### src/rtl/point_motor_scheduler_if.sv
// Bundle between interlock logic and the point motor scheduler:
// requested positions/hold in, coil drives and status out.
interface point_motor_scheduler_if #(
  parameter int NUM_POINTS = 8
);
  logic [NUM_POINTS-1:0] target;
  logic                  hold;
  logic [NUM_POINTS-1:0] coil_normal;
  logic [NUM_POINTS-1:0] coil_reverse;
  logic [NUM_POINTS-1:0] position;
  logic [NUM_POINTS-1:0] pending;
  logic                  busy;
  logic                  throw_done;

  modport master (
    output target,
    output hold,
    input  coil_normal,
    input  coil_reverse,
    input  position,
    input  pending,
    input  busy,
    input  throw_done
  );

  modport slave (
    input  target,
    input  hold,
    output coil_normal,
    output coil_reverse,
    output position,
    output pending,
    output busy,
    output throw_done
  );
endinterface

### src/rtl/point_motor_scheduler.sv
// Round-robin, one-coil-at-a-time point motor sequencer with recovery gap.
// Define POWERUP_SYNC_EN to throw every point once after reset.
module point_motor_scheduler #(
  parameter int NUM_POINTS   = 8,
  parameter int PULSE_CYCLES = 10_000_000,
  parameter int GAP_CYCLES   = 5_000_000
) (
  input logic                    CLOCK_50,
  input logic                    RESET_N,
  point_motor_scheduler_if.slave bus
);

  localparam int IW   = (NUM_POINTS > 1) ? $clog2(NUM_POINTS) : 1;
  localparam int MAXC = (PULSE_CYCLES > GAP_CYCLES) ?
                        PULSE_CYCLES : GAP_CYCLES;
  localparam int CW   = $clog2(MAXC + 1);

  localparam logic [CW-1:0] P_LAST = CW'(PULSE_CYCLES - 1);
  localparam logic [CW-1:0] G_LAST = CW'(GAP_CYCLES - 1);
  localparam logic [IW-1:0] I_LAST = IW'(NUM_POINTS - 1);

  typedef enum logic [1:0] {
    IDLE,
    PULSE,
    GAP
  } state_t;

  state_t                state;
  logic [CW-1:0]         cnt;
  logic [IW-1:0]         ptr;
  logic [IW-1:0]         idx;
  logic                  dir;
  logic [NUM_POINTS-1:0] coil_n;
  logic [NUM_POINTS-1:0] coil_r;
  logic [NUM_POINTS-1:0] pos;
  logic                  busy_q;
  logic                  done_q;

  logic [NUM_POINTS-1:0] pend;
  logic [IW-1:0]         sel;
  logic [NUM_POINTS-1:0] sel_hot;
  logic                  pulse_end;

  assign pulse_end = (state == PULSE) && (cnt == P_LAST);

`ifdef POWERUP_SYNC_EN
  logic [NUM_POINTS-1:0] sync_mask;

  // A point leaves the sync set only when its throw actually completes.
  always_ff @(posedge CLOCK_50) begin
    if (!RESET_N) begin
      sync_mask <= '1;
    end else if (pulse_end) begin
      sync_mask[idx] <= 1'b0;
    end
  end
`else
  logic [NUM_POINTS-1:0] sync_mask;
  assign sync_mask = '0;
`endif

  assign pend = (bus.target ^ pos) | sync_mask;

  // First pending point at or above the pointer, wrapping past the top.
  always_comb begin
    int   j;
    logic found;
    sel   = '0;
    found = 1'b0;
    j     = 0;
    for (int i = 0; i < NUM_POINTS; i++) begin
      j = int'(ptr) + i;
      if (j >= NUM_POINTS) j = j - NUM_POINTS;
      if (!found && pend[IW'(j)]) begin
        found = 1'b1;
        sel   = IW'(j);
      end
    end
  end

  assign sel_hot = NUM_POINTS'(1) << sel;

  always_ff @(posedge CLOCK_50) begin
    if (!RESET_N) begin
      state  <= IDLE;
      cnt    <= '0;
      ptr    <= '0;
      idx    <= '0;
      dir    <= 1'b0;
      coil_n <= '0;
      coil_r <= '0;
      pos    <= '0;
      busy_q <= 1'b0;
      done_q <= 1'b0;
    end else begin
      done_q <= 1'b0;
      unique case (state)
        IDLE: begin
          if (!bus.hold && (|pend)) begin
            idx    <= sel;
            dir    <= bus.target[sel];
            cnt    <= '0;
            busy_q <= 1'b1;
            state  <= PULSE;
            if (bus.target[sel]) coil_r <= sel_hot;
            else                 coil_n <= sel_hot;
          end
        end
        PULSE: begin
          if (cnt == P_LAST) begin
            coil_n   <= '0;
            coil_r   <= '0;
            pos[idx] <= dir;
            done_q   <= 1'b1;
            ptr      <= (idx == I_LAST) ? '0 : idx + IW'(1);
            cnt      <= '0;
            state    <= GAP;
          end else begin
            cnt <= cnt + CW'(1);
          end
        end
        GAP: begin
          if (cnt == G_LAST) begin
            cnt    <= '0;
            busy_q <= 1'b0;
            state  <= IDLE;
          end else begin
            cnt <= cnt + CW'(1);
          end
        end
        default: begin
          coil_n <= '0;
          coil_r <= '0;
          busy_q <= 1'b0;
          cnt    <= '0;
          state  <= IDLE;
        end
      endcase
    end
  end

  assign bus.coil_normal  = coil_n;
  assign bus.coil_reverse = coil_r;
  assign bus.position     = pos;
  assign bus.pending      = pend;
  assign bus.busy         = busy_q;
  assign bus.throw_done   = done_q;

endmodule
### src/flat_wrapper.sv
// flat-port wrapper written by rule: the top's interface ports become plain ports
module point_motor_scheduler_flat 
#(
  parameter int NUM_POINTS   = 8,
  parameter int PULSE_CYCLES = 10_000_000,
  parameter int GAP_CYCLES   = 5_000_000
)
  (CLOCK_50, RESET_N, bus_target, bus_hold, bus_coil_normal, bus_coil_reverse, bus_position, bus_pending, bus_busy, bus_throw_done);
  point_motor_scheduler_if #(.NUM_POINTS(NUM_POINTS)) bus_i ();
  input logic CLOCK_50;
  input logic RESET_N;
  input wire logic [$bits(bus_i.target)-1:0] bus_target;
  input wire logic [$bits(bus_i.hold)-1:0] bus_hold;
  output wire logic [$bits(bus_i.coil_normal)-1:0] bus_coil_normal;
  output wire logic [$bits(bus_i.coil_reverse)-1:0] bus_coil_reverse;
  output wire logic [$bits(bus_i.position)-1:0] bus_position;
  output wire logic [$bits(bus_i.pending)-1:0] bus_pending;
  output wire logic [$bits(bus_i.busy)-1:0] bus_busy;
  output wire logic [$bits(bus_i.throw_done)-1:0] bus_throw_done;
  assign bus_i.target = bus_target;
  assign bus_i.hold = bus_hold;
  assign bus_coil_normal = bus_i.coil_normal;
  assign bus_coil_reverse = bus_i.coil_reverse;
  assign bus_position = bus_i.position;
  assign bus_pending = bus_i.pending;
  assign bus_busy = bus_i.busy;
  assign bus_throw_done = bus_i.throw_done;
  point_motor_scheduler #(.NUM_POINTS(NUM_POINTS), .PULSE_CYCLES(PULSE_CYCLES), .GAP_CYCLES(GAP_CYCLES)) u_core (.CLOCK_50(CLOCK_50), .RESET_N(RESET_N), .bus(bus_i));
endmodule
### config.mk
export PLATFORM = asap7
export DESIGN_NAME = point_motor_scheduler_flat
export DESIGN_NICKNAME = d
export VERILOG_FILES = /design/src/rtl/point_motor_scheduler_if.sv /design/src/rtl/point_motor_scheduler.sv /design/src/flat_wrapper.sv
export SDC_FILE = /design/constraint.sdc
export NUM_CORES = 1
export LEC_CHECK = 0
export ABC_AREA = 0
export BUFFER_PORTS_ARGS = -buffer_cell BUFx2_ASAP7_75t_R
export CORE_MARGIN = 2
export CORE_UTILIZATION = 45
export CORNER = BC
export CTS_BUF_LIST = BUFx4_ASAP7_75t_R BUFx8_ASAP7_75t_R
export DETAILED_ROUTE_END_ITERATION = 8
export GPL_TIMING_DRIVEN = 0
export PLACE_DENSITY = 0.71
export SYNTH_ARGS = -nofsm -noshare
export SYNTH_HDL_FRONTEND = slang
export SYNTH_SLANG_ARGS = --single-unit
export TNS_END_PERCENT = 100
### constraint.sdc
# times in ps, capacitances in fF
create_clock -name CLOCK_50 -period 460 [get_ports CLOCK_50]
set_clock_uncertainty 20 [all_clocks]
set_input_delay 92 -clock CLOCK_50 [delete_from_list [all_inputs] [get_ports CLOCK_50]]
set_output_delay 92 -clock CLOCK_50 [all_outputs]
set_load 5 [all_outputs]
# ---- Word-level counts from Yosys, hierarchy flattened
# Cells that the tools add are included.
# Widths: inputs -> output; s select.
dict set report totals {
  regBits 59
  latchBits 0
  ramBits 0
  mem_bits_ro 0
  input_bits 11
  elab_cells 158
  n_memories 0
}
dict set report op_classes {
  add_sub_neg 17
  mul 0
  n_div 0
  order_cmp 19
  eq_ne 10
  shift 1
  n_mux 72
  bitwise_logic 3
  n_reduce_logical 26
}
# op n
set op_table {}
lappend op_table {{$mux 24} 3}
lappend op_table {{$pmux 24 s3} 1}
lappend op_table {{$mux 3} 17}
lappend op_table {{$pmux 8 s3} 2}
lappend op_table {{$lt 3x5->1 const B} 8}
lappend op_table {{$mux 8} 5}
lappend op_table {{$ge 4x4->1 const B} 7}
lappend op_table {{$mux 1} 28}
lappend op_table {{$bmux 1 s3} 9}
lappend op_table {{$add 24x1->24 const B} 1}
lappend op_table {{$eq 24x23->1 const B} 1}
lappend op_table {{$eq 24x24->1 const B} 1}
lappend op_table {{$sub 3x1->3 const B} 8}
lappend op_table {{$add 3x3->4 const B} 4}
lappend op_table {{$logic_and 1x1->1} 9}
lappend op_table {{$add 3x2->4 const B} 2}
lappend op_table {{$bwmux 8} 1}
lappend op_table {{$logic_not 1->1} 8}
lappend op_table {{$lt 3x4->1 const B} 2}
lappend op_table {{$reduce_and 4->1} 2}
lappend op_table {{$reduce_or 8->1} 1}
lappend op_table {{$shl 1x3->8 const A} 1}
lappend op_table {{$xor 8x8->8} 1}
lappend op_table {{$mux 2} 3}
lappend op_table {{other kinds (16)} 23}

# ---- Longest topological paths before layout
# Gate-level depths: netlist (run 1).
dict set report depth {
  word_depth 32
  depth_mapped 16
  ltp_nobuf 13
}

# ---- Least setup slack after synthesis (run 1)
# OpenSTA, ideal clock, no wires.
dict set report synth_timing {
  path_type {in2reg}
  from {input port bus_target[4]}
  to {register u_core.cnt[23]}
  t_arrival_ps 414.5
  slack_ps 10.5
  path_stages 13
  cell_sequence {XOR2x2 > INVx2 > OR4x1 > OAI21x1 > AO21x2 > OR3x2 > OR5x1 > OR3x1 > OR4x1 > OR4x1 > OR3x1 > XNOR2x1 > AND2x2}
}
dict set report synth_via {
  elab_chain_cells 4
}
# element line_no
set synth_lines {}
lappend synth_lines {{start, declared} flat_wrapper.sv:12} ;# input wire logic [$bits(bus_i.target)-1:0] bus_target;
lappend synth_lines {{$xor 8x8->8} point_motor_scheduler.sv:62} ;# assign pend = (bus.target ^ pos) | sync_mask;
lappend synth_lines {{named net bus_pending[4]} flat_wrapper.sv:17} ;# output wire logic [$bits(bus_i.pending)-1:0] bus_pending;
lappend synth_lines {{$reduce_or 8->1} point_motor_scheduler.sv:99} ;# if (!bus.hold && (|pend)) begin
lappend synth_lines {{$logic_and 1x1->1} point_motor_scheduler.sv:99}
lappend synth_lines {{$ne 2x1->1 (no source line)} --}
lappend synth_lines {{end signal, assigned} point_motor_scheduler.sv:119} ;# cnt <= cnt + CW'(1);
lappend synth_lines {{end signal, assigned} point_motor_scheduler.sv:128} ;# cnt <= cnt + CW'(1);
lappend synth_lines {{end, declared} point_motor_scheduler.sv:29} ;# logic [CW-1:0] cnt;
# The timed path passes the listed nets, and every way through them passes these cells.
# A chain may end at the register's enable or synchronous reset.

# ---- Final worst setup path (run 1)
dict set report layout_timing {
  from {input port bus_target[4]}
  to {register u_core.coil_r[6], in the netlist u_core.bus.coil_reverse[6]}
}
dict set report layout_via {
  elab_chain_cells 30
}
# element line_no
set layout_lines {}
lappend layout_lines {{$xor 8x8->8} point_motor_scheduler.sv:62}
lappend layout_lines {{$bmux 1 s3} point_motor_scheduler.sv:74} ;# if (!found && pend[IW'(j)]) begin
lappend layout_lines {{$mux 1 (implied by the code) (2 in a row)} point_motor_scheduler.sv:74}
lappend layout_lines {{$mux 1} point_motor_scheduler.sv:74}
lappend layout_lines {{$logic_not 1->1} point_motor_scheduler.sv:74}
lappend layout_lines {{$logic_and 1x1->1} point_motor_scheduler.sv:74}
lappend layout_lines {{$mux 1} point_motor_scheduler.sv:74}
lappend layout_lines {{$logic_not 1->1} point_motor_scheduler.sv:74}
lappend layout_lines {{[... 13 more ...]} --}
lappend layout_lines {{$mux 1} point_motor_scheduler.sv:74}
lappend layout_lines {{$logic_not 1->1} point_motor_scheduler.sv:74}
lappend layout_lines {{$logic_and 1x1->1} point_motor_scheduler.sv:74}
lappend layout_lines {{$mux 3} point_motor_scheduler.sv:74}
lappend layout_lines {{$bmux 1 s3 or $shl 1x3->8 (tied branches)} {point_motor_scheduler.sv:105, point_motor_scheduler.sv:81}}
lappend layout_lines {{$mux 1 (implied by the code) or $mux 8 (tied branches)} point_motor_scheduler.sv:105} ;# if (bus.target[sel]) coil_r <= sel_hot;
lappend layout_lines {{$ne 2x1->1 (no source line) or $mux 8 (tied branches)} --}
lappend layout_lines {{$reduce_and 4->1 (no source line) or $pmux 8 s3 (tied branches)} --}
lappend layout_lines {{end signal, assigned} point_motor_scheduler.sv:105}
lappend layout_lines {{end, declared} point_motor_scheduler.sv:34} ;# logic [NUM_POINTS-1:0] coil_r;
# Parallel ways exist; a longest one is shown, timed or not. The select of a mux whose other input is x is not followed.

==> results of run 1 <==
==> registers in the layout, indices dropped and copies added (netlist names) <==
register and flops:
u_core.ptr 3, u_core.state 2, u_core.idx 3, u_core.bus.busy 1, u_core.bus.throw_done 1, u_core.dir 1, u_core.bus.coil_normal 8, u_core.bus.coil_reverse 8
u_core.cnt 24, u_core.bus.position 8
==> placed cells by master, fill, tap and decap left out, types with 2 or more instances in the layout <==
cell type             Yosys  routed
INVx2_ASAP7_75t_R         2       3
OR5x1_ASAP7_75t_R         2       2
AO32x1_ASAP7_75t_R        6       6
AO22x1_ASAP7_75t_R        6       6
NAND2x1_ASAP7_75t_R      52      52
OR4x1_ASAP7_75t_R        14      14
AO21x1_ASAP7_75t_R       20      20
OAI22x1_ASAP7_75t_R      17      17
OA21x2_ASAP7_75t_R       15      15
XOR2x2_ASAP7_75t_R        3       3
AOI221x1_ASAP7_75t_R      4       4
BUFx4f_ASAP7_75t_R        2       2
AND3x1_ASAP7_75t_R       36      36
BUFx3_ASAP7_75t_R         4       4
NAND3x1_ASAP7_75t_R       3       3
DFFHQNx1_ASAP7_75t_R     59      59
OA211x2_ASAP7_75t_R      17      17
AO221x1_ASAP7_75t_R       6       6
BUFx8_ASAP7_75t_R         0       2
AND4x1_ASAP7_75t_R        6       6
OAI21x1_ASAP7_75t_R      14      14
INVx1_ASAP7_75t_R        49      49
OA33x2_ASAP7_75t_R        5       5
BUFx2_ASAP7_75t_R        14      58
OR3x1_ASAP7_75t_R        24      24
NOR3x1_ASAP7_75t_R        2       2
XNOR2x2_ASAP7_75t_R      11      11
NOR2x1_ASAP7_75t_R       10      10
AND5x1_ASAP7_75t_R        2       2
BUFx4_ASAP7_75t_R         0       9
INVx4_ASAP7_75t_R         0       2
AOI211x1_ASAP7_75t_R      2       2
AOI21x1_ASAP7_75t_R       2       2
OR2x2_ASAP7_75t_R        17      17
AO33x2_ASAP7_75t_R        2       2
AND2x2_ASAP7_75t_R       45      45
AOI22x1_ASAP7_75t_R       3       3
==> metal layers <==
metal | up-vias | part of all wire | global-route usage
M1 | 1834 | - | -
M2 | 2501 | 0.38 | 0.141
M3 | 266 | 0.51 | 0.135
M4 | 50 | 0.079 | 0.0161
M5 | 0 | 0.030 | 0.0181
M6 | 0 | 0 | 0
M7 | - | 0 | 0
==> metrics by stage <==
step / std cells / hold WS (ps) / setup TNS [ps]
final: 625 / 15.8 / 0
after global routing: 625 / 16.4 / 0
after CTS: 625 / 15.9 / 0
after detailed placement: 610 / 15.6 / -254
after global placement: 610 / 15.5 / -247
after floorplan: 484 / 14.4 / 0
==> power by group through the flow <==
stage	clock [mW]	combinational, mW	sequential, mW
4_1_cts	0.144	0.0813	0.202
6_report	0.142	0.0814	0.202
5_1_grt	0.150	0.0849	0.202
3_3_place_gp	0	0.0805	0.209
3_5_place_dp	0	0.0811	0.209
2_1_floorplan	0	0.0678	0.209
==> cell families after synthesis <==
logic type      synth area share
compound gates             0.265
xor+xnor                  0.0413
simple gates               0.333
flops                      0.293
buf+inv                   0.0683
==> worst max-delay path, delay by kind of cell <==
kind	cells	cell delay [ps]
compound gates	8	188
xor+xnor	1	31
buf+inv	4	68
simple gates	3	64
==> path summary, 6_finish.rpt <==
path | cells past startpoint | end | slack (ps) | start
max | 16 | u_core.bus.coil_reverse[6] | 22 | bus_target[4]
min | 1 | u_core.bus.coil_normal[4] | 16 | u_core.bus.coil_normal[4]
max reg2reg | 16 | u_core.bus.coil_reverse[6] | 32 | u_core.ptr[0]
min reg2reg | 1 | u_core.bus.coil_normal[4] | 16 | u_core.bus.coil_normal[4]
==> cell type report <==
| class | instances | share of cell area |
|---|---|---|
| Multi-Input combinational cell | 353 | 0.569 |
| Sequential cell | 59 | 0.261 |
| Timing Repair Buffer | 44 | 0.0487 |
| Tap cell | 82 | 0.0363 |
| Inverter | 51 | 0.0343 |
| Buffer | 21 | 0.0266 |
| Clock buffer | 11 | 0.0193 |
| Clock inverter | 4 | 0.00465 |
==> results.rst, run 1 <==
.. list-table::
   :header-rows: 1

   * - Metric
     - Value
   * - Outcome
     - complete, no violations
   * - Residual DRC count
     - 0
   * - Largest area contributor in the netlist
     - DFFHQNx1_ASAP7_75t_R
   * - Class of the most critical setup path
     - input port to flop
   * - CP cell instances
     - BUFx2 > XOR2x2 > INVx2 > AND3x1 > OR4x1 > AO21x1 > AO32x1 > AO221x1 > AO32x1 > BUFx3 > NAND2x1 > OA211x2 > AOI221x1 > OA21x2 > BUFx3 > OAI22x1
   * - Endpoint class of the critical path
     - flop
   * - Synth cell types
     - 42
   * - # Post-CTS Setup Buffers
     - 0
   * - Maximum achievable frequency
     - 2280 MHz
   * - Placement Setup Slack
     - -20.5 ps
   * - Part of the total power dissipated in combinational logic
     - 0.191
   * - Standard cell with the maximum stage delay on the critical path
     - XOR2x2_ASAP7_75t_R
   * - Fraction of the cycle the final worst path needs
     - 0.952
   * - Number of standard-cell rows in the floorplan
     - 41
   * - Via density
     - 7.44
   * - Post-CTS Hold Fix Bufs
     - 0
   * - Routability congestion estimate
     - 0.575
   * - Area occupied by registers
     - 17.2 µm²
   * - Worst path setup slack after routing
     - 22.2 ps
   * - Part of the total power dissipated in the clock network
     - 0.334
   * - Internal power component
     - 0.302 mW
   * - TritonCTS Buffers
     - 9
   * - Half-perimeter wire length after placement
     - 1010 µm
   * - Primary flip-flop cell chosen by synthesis mapping
     - DFFHQNx1_ASAP7_75t_R
   * - Fraction of layout instances using a drive strength above 1
     - 0.374
   * - Starting density of the core
     - 0.467
   * - Wire length after detailed routing
     - 1290 µm
   * - Share of the synthesized area in the top cell type
     - 0.293
   * - Total power after layout
     - 0.426 mW
   * - Most used standard cells in the synthesized netlist
     - 59 x DFFHQNx1_ASAP7_75t_R, 52 x NAND2x1_ASAP7_75t_R, 49 x INVx1_ASAP7_75t_R, 45 x AND2x2_ASAP7_75t_R, 36 x AND3x1_ASAP7_75t_R
   * - Total gr overflow
     - 0
   * - YS warnings
     - 1
   * - Via count of the first global-routing pass
     - 4241
   * - Multi-input gate area in the final layout
     - 37.5 µm²
   * - Sequential fraction of design power
     - 0.475
   * - Maximum number of pins on one net before global-route repair
     - 11
   * - PwrDens
     - 6460 nW/µm²
   * - Final max-slew violation count
     - 0
   * - Core Region
     - 126 µm²
   * - Number of gates given a new drive strength after cts
     - 0
   * - Stage delay of the slowest cell on the critical path
     - 31 ps
   * - GRT Overall Usage
     - 0.0643
   * - Average wire per standard cell
     - 2.06 µm
   * - Die boundary height
     - 15.4 µm
   * - CTS clk-pin slew, worst paths
     - 15 ps
   * - Max Root-Sink Buffers
     - 2
   * - Max capacitance violation total
     - 0
   * - Count of port buffers added during placement
     - 44
   * - Rel. slew slack
     - 0.803
   * - Endpoint required time on the critical path
     - 472 ps
   * - Post-route cell area
     - 65.8 µm²
   * - Crit path time final
     - 438 ps
   * - Setup violation total in the final timing report
     - 0
   * - Leak Pwr
     - 42.7 nW
   * - H-tree levels
     - 3
   * - Critical Path Start Type
     - input port
   * - Floorplan die width
     - 15.4 µm
   * - Number of inserted filler cells in the final layout
     - 658
   * - Final core area utilization
     - 0.525
   * - Count of boundary I/O pins
     - 45
   * - Wire length on M3
     - 660 µm
   * - CTS tree
     - done
   * - Area growth syn-to-layout
     - 12.2%
   * - Inserted Diodes
     - 0
   * - Final ANT Viol Nets
     - 0
   * - Unrepaired setup endpoints after global routing
     - no
   * - Iteration count of the initial detailed-routing pass
     - 4
   * - 1st-iter DRT viols
     - 134
   * - Endpoint arrival time on the critical path
     - 450 ps
   * - Sw Pwr
     - 0.124 mW
   * - DRT M2 WL
     - 484 µm
   * - Avg Inst Size Synth
     - 0.121 µm²
   * - Fraction of registers with async set/reset
     - 0
   * - Slew at the pin closest to its max-slew limit
     - 63.1 ps
   * - M4 wirelength from detailed routing
     - 102 µm
   * - Most numerous cell in the Yosys netlist
     - DFFHQNx1_ASAP7_75t_R
   * - Wire length of the first global-routing pass
     - 2050 µm
   * - Worst hold-check path type
     - flop to flop
   * - Cell count after synthesis
     - 484
   * - Dominant cells by area after synthesis
     - DFFHQNx1_ASAP7_75t_R 29%, NAND2x1_ASAP7_75t_R 7.8%, AND2x2_ASAP7_75t_R 6.7%
   * - Sequential share of the synthesized area
     - 0.293
   * - Source-to-sink clock delay at the later pin of the worst-skew pair
     - 46 ps
   * - Die outline area
     - 238 µm²
   * - Critical Path Fanout Max
     - 9
   * - Cell area after placement
     - 64.3 µm²
   * - Flip-flop and latch count after synthesis
     - 59
   * - Net count after synthesis
     - 495
   * - Netlist area before placement
     - 58.7 µm²
   * - Switch share
     - 0.291
   * - CTS Sinks
     - 59
   * - Number of nets at the end of the flow
     - 550
   * - Vias after detailed routing
     - 4651
   * - Hold violation count in the final report
     - 0
   * - Largest vdd supply drop
     - 2090 µV
   * - Clock Tree Root
     - BUFx4_ASAP7_75t_R
Power figures use the tool's default switching activity.
==> inputs of run 2 (changes only) <==
==> constraint.sdc (replaced) <==
# times in ps, capacitances in fF
create_clock -name CLOCK_50 -period 460 [get_ports CLOCK_50]
set_clock_uncertainty 20 [all_clocks]
set_input_delay 23 -clock CLOCK_50 [delete_from_list [all_inputs] [get_ports CLOCK_50]]
set_output_delay 23 -clock CLOCK_50 [all_outputs]
set_load 5 [all_outputs]
==> run 2 against run 1 <==
Register-to-register slack about the same. Clock-buffer cell count unchanged. Design area increased by 0.33%. Non-clock buffer count increased by 3. Critical path type is now flop to flop.
==> results.rst, run 2 (synthesis results as in run 1) <==
.. list-table::
   :header-rows: 1

   * - Metric
     - Value
   * - Endpoint class of the critical path
     - flop (unchanged)
   * - Endpoint required time on the critical path
     - 473 ps (was 472 ps)
   * - Final ANT Viol Nets
     - 0 (unchanged)
   * - Slew at the pin closest to its max-slew limit
     - 62.4 ps (was 63.1 ps)
   * - Number of nets at the end of the flow
     - 553 (was 550)
   * - Total gr overflow
     - 0 (unchanged)
   * - Area growth syn-to-layout
     - 12.6% (was 12.2%)
   * - Sw Pwr
     - 0.124 mW (about the same)
   * - Leak Pwr
     - 42.8 nW (was 42.7 nW)
   * - Largest vdd supply drop
     - 2090 µV (about the same)
   * - Part of the total power dissipated in the clock network
     - 0.333 (was 0.334)
   * - Average wire per standard cell
     - 2.04 µm (was 2.06 µm)
   * - Residual DRC count
     - 0 (unchanged)
   * - Most common library cell in the layout ignoring fill and taps
     - BUFx2_ASAP7_75t_R (was DFFHQNx1_ASAP7_75t_R)
   * - Hold_ws
     - 3.27 ps (was 15.8 ps)
   * - Count of boundary I/O pins
     - 45 (unchanged)
   * - Final max-slew violation count
     - 0 (unchanged)
   * - Number of gates given a new drive strength after cts
     - 0 (unchanged)
   * - Die outline area
     - 238 µm² (unchanged)
   * - # Post-CTS Setup Buffers
     - 0 (unchanged)
   * - H-tree levels
     - 3 (unchanged)
   * - Worst path setup slack after routing
     - 32.1 ps (was 22.2 ps)
   * - Rel. slew slack
     - 0.805 (was 0.803)
   * - Hold violation count in the final report
     - 0 (unchanged)
   * - Clock Tree Root
     - BUFx4_ASAP7_75t_R (unchanged)
   * - Part of the total power dissipated in combinational logic
     - 0.192 (was 0.191)
   * - Switch share
     - 0.291 (about the same)
   * - CTS clk-pin slew, worst paths
     - 14 ps (was 15 ps)
   * - Source-to-sink clock delay at the later pin of the worst-skew pair
     - 46 ps (about the same)
   * - Internal power component
     - 0.302 mW (about the same)
   * - Maximum achievable frequency
     - 2340 MHz (was 2280 MHz)
   * - Critical Path Fanout Max
     - 10 (was 9)
   * - Number of standard-cell rows in the floorplan
     - 41 (unchanged)
   * - Count of port buffers added during placement
     - 44 (unchanged)
   * - Class of the most critical setup path
     - flop to flop (was input port to flop)
   * - Maximum number of pins on one net before global-route repair
     - 11 (unchanged)
   * - Critical Path Start Type
     - flop (was input port)
   * - Vias after detailed routing
     - 4616 (was 4651)
   * - Final TNS setup
     - 0 ps (unchanged)
   * - Fraction of the cycle the final worst path needs
     - 0.930 (was 0.952)
   * - Unrepaired setup endpoints after global routing
     - no (unchanged)
   * - Via density
     - 7.35 (was 7.44)
   * - Die boundary height
     - 15.4 µm (unchanged)
   * - CTS tree
     - done (unchanged)
   * - TritonCTS Buffers
     - 9 (unchanged)
   * - Number of inserted filler cells in the final layout
     - 660 (was 658)
   * - Register containing the most flip-flops in the final layout
     - u_core.cnt (unchanged)
   * - Max capacitance violation total
     - 0 (unchanged)
   * - CTS Sinks
     - 59 (unchanged)
   * - Total power after layout
     - 0.426 mW (about the same)
   * - Inserted Diodes
     - 0 (unchanged)
   * - Wire length of the first global-routing pass
     - 2050 µm (about the same)
   * - Iteration count of the initial detailed-routing pass
     - 3 (was 4)
   * - Sequential fraction of design power
     - 0.474 (was 0.475)
   * - Crit path time final
     - 428 ps (was 438 ps)
   * - Starting density of the core
     - 0.467 (unchanged)
   * - Setup violation total in the final timing report
     - 0 (unchanged)
   * - Core Region
     - 126 µm² (unchanged)
   * - Wire length after detailed routing
     - 1280 µm (was 1290 µm)
   * - Worst hold-check path type
     - input port to flop (was flop to flop)
   * - 1st-iter DRT viols
     - 159 (was 134)
   * - Outcome
     - complete, no violations (unchanged)
   * - Via count of the first global-routing pass
     - 4259 (was 4241)
   * - Post-CTS Hold Fix Bufs
     - 3 (was 0)
   * - Floorplan die width
     - 15.4 µm (unchanged)
   * - Routability congestion estimate
     - 0.575 (unchanged)
   * - Max Root-Sink Buffers
     - 2 (unchanged)
   * - PwrDens
     - 6450 nW/µm² (was 6460 nW/µm²)
   * - Half-perimeter wire length after placement
     - 1010 µm (unchanged)
   * - Commonest cells after routing, fill and taps aside
     - 61 x BUFx2_ASAP7_75t_R, 59 x DFFHQNx1_ASAP7_75t_R, 52 x NAND2x1_ASAP7_75t_R (was 59 x DFFHQNx1_ASAP7_75t_R, 58 x BUFx2_ASAP7_75t_R, 52 x NAND2x1_ASAP7_75t_R)
   * - Number of flip-flops in the largest register
     - 24 (unchanged)
   * - Fraction of layout instances using a drive strength above 1
     - 0.377 (was 0.374)
   * - Endpoint arrival time on the critical path
     - 441 ps (was 450 ps)
   * - GRT Overall Usage
     - 0.0645 (was 0.0643)
   * - Placement Setup Slack
     - 40.6 ps (was -20.5 ps)
-- run 2: layout make-up --
type | instances | area, µm² | share of cell area
tap | 82 | 2.39 | 0.0362
inverter | 51 | 2.26 | 0.0342
clock buffer | 11 | 1.27 | 0.0192
multi-input combinational | 353 | 37.5 | 0.567
sequential | 59 | 17.2 | 0.260
buffer | 21 | 1.75 | 0.0265
timing repair buffer | 47 | 3.43 | 0.0519
clock inverter | 4 | 0.306 | 0.00463
-- run 2: path summary, 6_finish.rpt --
check / from / endpoint / slack [ps] / depth (start not counted)
min reg2reg: u_core.bus.coil_normal[4] / u_core.bus.coil_normal[4] / 16 / 1
min: RESET_N / u_core.ptr[1] / 3 / 5
max reg2reg: u_core.ptr[0] / u_core.bus.coil_reverse[6] / 32 / 16
max: u_core.ptr[0] / u_core.bus.coil_reverse[6] / 32 / 16
-- run 2: worst max-delay path: stages, from the launching register on --
cell	delay (ps)
DFFHQNx1_ASAP7_75t_R	36
BUFx3_ASAP7_75t_R	19
INVx2_ASAP7_75t_R	13
BUFx2_ASAP7_75t_R	29
AND3x1_ASAP7_75t_R	16
OR4x1_ASAP7_75t_R	30
AO21x1_ASAP7_75t_R	25
AO32x1_ASAP7_75t_R	27
AO221x1_ASAP7_75t_R	24
AO32x1_ASAP7_75t_R	24
BUFx3_ASAP7_75t_R	20
NAND2x1_ASAP7_75t_R	18
OA211x2_ASAP7_75t_R	25
AOI221x1_ASAP7_75t_R	27
OA21x2_ASAP7_75t_R	24
BUFx3_ASAP7_75t_R	21
OAI22x1_ASAP7_75t_R	12
-- run 2: layer usage --
layer  wire length, µm  vias to the layer above  global-route usage
M1                   -                     1840                   -
M2                 485                     2465               0.141
M6                   0                        0                   0
M5                  34                        0              0.0173
M4                 103                       46              0.0158
M3                 661                      265               0.136
M7                   0                        -                   0
-- run 2: power by group through the flow --
stage                     combinational (mW)  sequential, mW  clock [mW]
after global placement                0.0805           0.209           0
final                                 0.0820           0.202       0.142
after floorplan                       0.0678           0.209           0
after global routing                  0.0856           0.202       0.150
after detailed placement              0.0811           0.209           0
after CTS                             0.0819           0.202       0.144
-- run 2: through the flow --
step                      cells  area, µm²   util
after floorplan             484       58.7      -
after global routing        628       66.1  0.526
after global placement      610       64.3  0.512
after detailed placement    610       64.3  0.512
after CTS                   628       66.1  0.526
final                       628       66.1  0.526
==> inputs of run 3 (changes only) <==
- ABC_AREA: 0 -> not set
- BUFFER_PORTS_ARGS: -buffer_cell BUFx2_ASAP7_75t_R -> -buffer_cell BUFx3_ASAP7_75t_R
==> run 3 against run 2 <==
Via count rose by 1.1%. Cell count up 0.16%. Clock-buffer cell count is 1 lower. Largest cell class unchanged.
==> results.rst, run 3 (synthesis results as in run 1) <==
.. list-table::
   :header-rows: 1

   * - Metric
     - Value
   * - Floorplan die width
     - 15.4 µm (unchanged)
   * - Register containing the most flip-flops in the final layout
     - u_core.cnt (unchanged)
   * - Cell depth of the worst flop-to-flop path
     - 14 (was 16)
   * - Average wire per standard cell
     - 2.07 µm (was 2.04 µm)
   * - 1st-iter DRT viols
     - 92 (was 159)
   * - CTS Sinks
     - 59 (unchanged)
   * - Largest vdd supply drop
     - 2120 µV (was 2090 µV)
   * - Fraction of layout instances using a drive strength above 1
     - 0.378 (was 0.377)
   * - Class of the most critical setup path
     - flop to flop (unchanged)
   * - Worst hold-check path type
     - input port to flop (unchanged)
   * - Routability congestion estimate
     - 0.570 (was 0.575)
   * - Number of standard-cell rows in the floorplan
     - 41 (unchanged)
   * - Starting density of the core
     - 0.467 (unchanged)
   * - Via density
     - 7.42 (was 7.35)
   * - Endpoint arrival time on the critical path
     - 440 ps (was 441 ps)
   * - Most common library cell in the layout ignoring fill and taps
     - DFFHQNx1_ASAP7_75t_R (was BUFx2_ASAP7_75t_R)
   * - Die boundary height
     - 15.4 µm (unchanged)
   * - Hold violation count in the final report
     - 0 (unchanged)
   * - Total gr overflow
     - 0 (unchanged)
   * - Number of flip-flops in the largest register
     - 24 (unchanged)
   * - Commonest cells after routing, fill and taps aside
     - 59 x DFFHQNx1_ASAP7_75t_R, 52 x NAND2x1_ASAP7_75t_R, 49 x INVx1_ASAP7_75t_R (was 61 x BUFx2_ASAP7_75t_R, 59 x DFFHQNx1_ASAP7_75t_R, 52 x NAND2x1_ASAP7_75t_R)
   * - Slew at the pin closest to its max-slew limit
     - 60.1 ps (was 62.4 ps)
   * - Fraction of the cycle the final worst path needs
     - 0.928 (was 0.930)
   * - Cell area after placement
     - 64.9 µm² (was 64.3 µm²)
   * - Iteration count of the initial detailed-routing pass
     - 4 (was 3)
   * - Count of boundary I/O pins
     - 45 (unchanged)
   * - Max Root-Sink Buffers
     - 2 (unchanged)
   * - Vias after detailed routing
     - 4666 (was 4616)
   * - Reg-to-Reg End
     - u_core.bus.coil_reverse[2] (was u_core.bus.coil_reverse[6])
   * - Unrepaired setup endpoints after global routing
     - no (unchanged)
   * - TritonCTS Buffers
     - 9 (unchanged)
   * - Die outline area
     - 238 µm² (unchanged)
   * - Min-Delay Path Depth
     - 5 (unchanged)
   * - Crit path time final
     - 427 ps (was 428 ps)
   * - Final core area utilization
     - 0.531 (was 0.526)
   * - Final TNS setup
     - 0 ps (unchanged)
   * - Worst Hold End
     - u_core.ptr[1] (unchanged)
   * - Post-route cell area
     - 66.7 µm² (was 66.1 µm²)
   * - Rel. slew slack
     - 0.812 (was 0.805)
   * - Maximum achievable frequency
     - 2340 MHz (about the same)
   * - Critical Path Fanout Max
     - 10 (unchanged)
   * - Setup slack on the worst flop-to-flop path
     - 33 ps (was 32 ps)
   * - Count of port buffers added during placement
     - 44 (unchanged)
   * - Area growth syn-to-layout
     - 13.7% (was 12.6%)
   * - Hold_ws
     - 1.34 ps (was 3.27 ps)
   * - Final ANT Viol Nets
     - 0 (unchanged)
   * - PwrDens
     - 6410 nW/µm² (was 6450 nW/µm²)
   * - Endpoint class of the critical path
     - flop (unchanged)
   * - Placement Setup Slack
     - 38.7 ps (was 40.6 ps)
   * - CTS clk-pin slew, worst paths
     - 16 ps (was 14 ps)
   * - Number of nets at the end of the flow
     - 553 (unchanged)
   * - Launching point of the worst reg2reg path
     - u_core.bus.position[5] (was u_core.ptr[0])
   * - Maximum number of pins on one net before global-route repair
     - 12 (was 11)
   * - Core Region
     - 126 µm² (unchanged)
   * - Endpoint required time on the critical path
     - 474 ps (was 473 ps)
   * - Residual DRC count
     - 0 (unchanged)
   * - Wire length of the first global-routing pass
     - 2060 µm (was 2050 µm)
   * - Leak Pwr
     - 44.1 nW (was 42.8 nW)
   * - Source-to-sink clock delay at the later pin of the worst-skew pair
     - 47 ps (was 46 ps)
   * - Max capacitance violation total
     - 0 (unchanged)
   * - GRT Overall Usage
     - 0.0648 (was 0.0645)
   * - Worst path setup slack after routing
     - 33.3 ps (was 32.1 ps)
   * - Final max-slew violation count
     - 0 (unchanged)
   * - Critical Path Start Type
     - flop (unchanged)
   * - Half-perimeter wire length after placement
     - 1030 µm (was 1010 µm)
   * - Via count of the first global-routing pass
     - 4273 (was 4259)
   * - Outcome
     - complete, no violations (unchanged)
   * - # Post-CTS Setup Buffers
     - 0 (unchanged)
   * - Wire length after detailed routing
     - 1300 µm (was 1280 µm)
   * - H-tree levels
     - 3 (unchanged)
   * - Clock Tree Root
     - BUFx4_ASAP7_75t_R (unchanged)
   * - Hold wc startpoint
     - RESET_N (unchanged)
   * - Number of gates given a new drive strength after cts
     - 0 (unchanged)
   * - Setup violation total in the final timing report
     - 0 (unchanged)
   * - CTS tree
     - done (unchanged)
   * - Inserted Diodes
     - 0 (unchanged)
## run 3: cell types whose count changed in the layout (fill, tap and decap cells not counted)
cell	delta
BUFx3_ASAP7_75t_R	+44
INVx3_ASAP7_75t_R	+2
INVx6_ASAP7_75t_R	+1
INVx4_ASAP7_75t_R	-1
BUFx8_ASAP7_75t_R	-1
BUFx2_ASAP7_75t_R	-44
## run 3: how the worst max path moves through the flow
stage | slack, ps | end | depth (start not counted) | from
finish | 33 | u_core.bus.coil_reverse[2] | 14 | u_core.bus.position[5]
global route | 22 | u_core.bus.coil_reverse[2] | 16 | u_core.ptr[0]
CTS | 37 | u_core.bus.coil_reverse[2] | 16 | u_core.ptr[0]
detailed placement | 39 | u_core.cnt[23] | 12 | u_core.cnt[1]
global placement | 42 | u_core.bus.coil_reverse[7] | 16 | u_core.ptr[0]
floorplan | 58 | u_core.cnt[23] | 12 | u_core.cnt[1]
## run 3: cell type report
| type | count | area, µm² |
|---|---|---|
| inverter | 51 | 2.26 |
| multi-input combinational | 353 | 37.5 |
| sequential | 59 | 17.2 |
| clock buffer | 10 | 1.09 |
| buffer | 21 | 1.75 |
| fill | 686 | 58.8 |
| tap | 82 | 2.39 |
| clock inverter | 6 | 0.481 |
| timing repair buffer | 47 | 4.07 |
## run 3: critical path, stage by stage (launching register included)
cell	delay (ps)
DFFHQNx1_ASAP7_75t_R	49
XNOR2x2_ASAP7_75t_R	40
AND3x1_ASAP7_75t_R	18
OR4x1_ASAP7_75t_R	34
AO21x1_ASAP7_75t_R	26
AO32x1_ASAP7_75t_R	27
AO221x1_ASAP7_75t_R	24
AO32x1_ASAP7_75t_R	25
BUFx3_ASAP7_75t_R	20
NAND2x1_ASAP7_75t_R	18
OA211x2_ASAP7_75t_R	25
AOI221x1_ASAP7_75t_R	25
OA21x2_ASAP7_75t_R	24
BUFx3_ASAP7_75t_R	21
OAI22x1_ASAP7_75t_R	12
## run 3: what timing repair did
action                                 CTS  global route
endpoints found under the hold margin    4             0
setup endpoints to repair                0             0
hold buffers                             3             0
## run 3: metal layers
metal	GRT usage	wire length, µm	vias to the layer above
M3	0.134	657	260
M4	0.0211	101	57
M5	0.0175	40	0
M2	0.141	499	2508
M1	-	-	1841
M7	0	0	-
M6	0	0	0
## run 3: power breakdown
part | internal (mW) | switching (mW) | leakage [nW] | total, mW
combinational | 0.0350 | 0.0489 | 33.2 | 0.0840
sequential | 0.199 | 0.00341 | 9.71 | 0.202
clock | 0.0636 | 0.0782 | 1.18 | 0.142
total | 0.297 | 0.130 | 44.1 | 0.428
## run 3: per-stage QoR
stage	std cells	total power, mW
floorplan	484	0.276
global placement	610	0.291
detailed placement	610	0.292
CTS	629	0.429
global route	629	0.439
finish	629	0.428
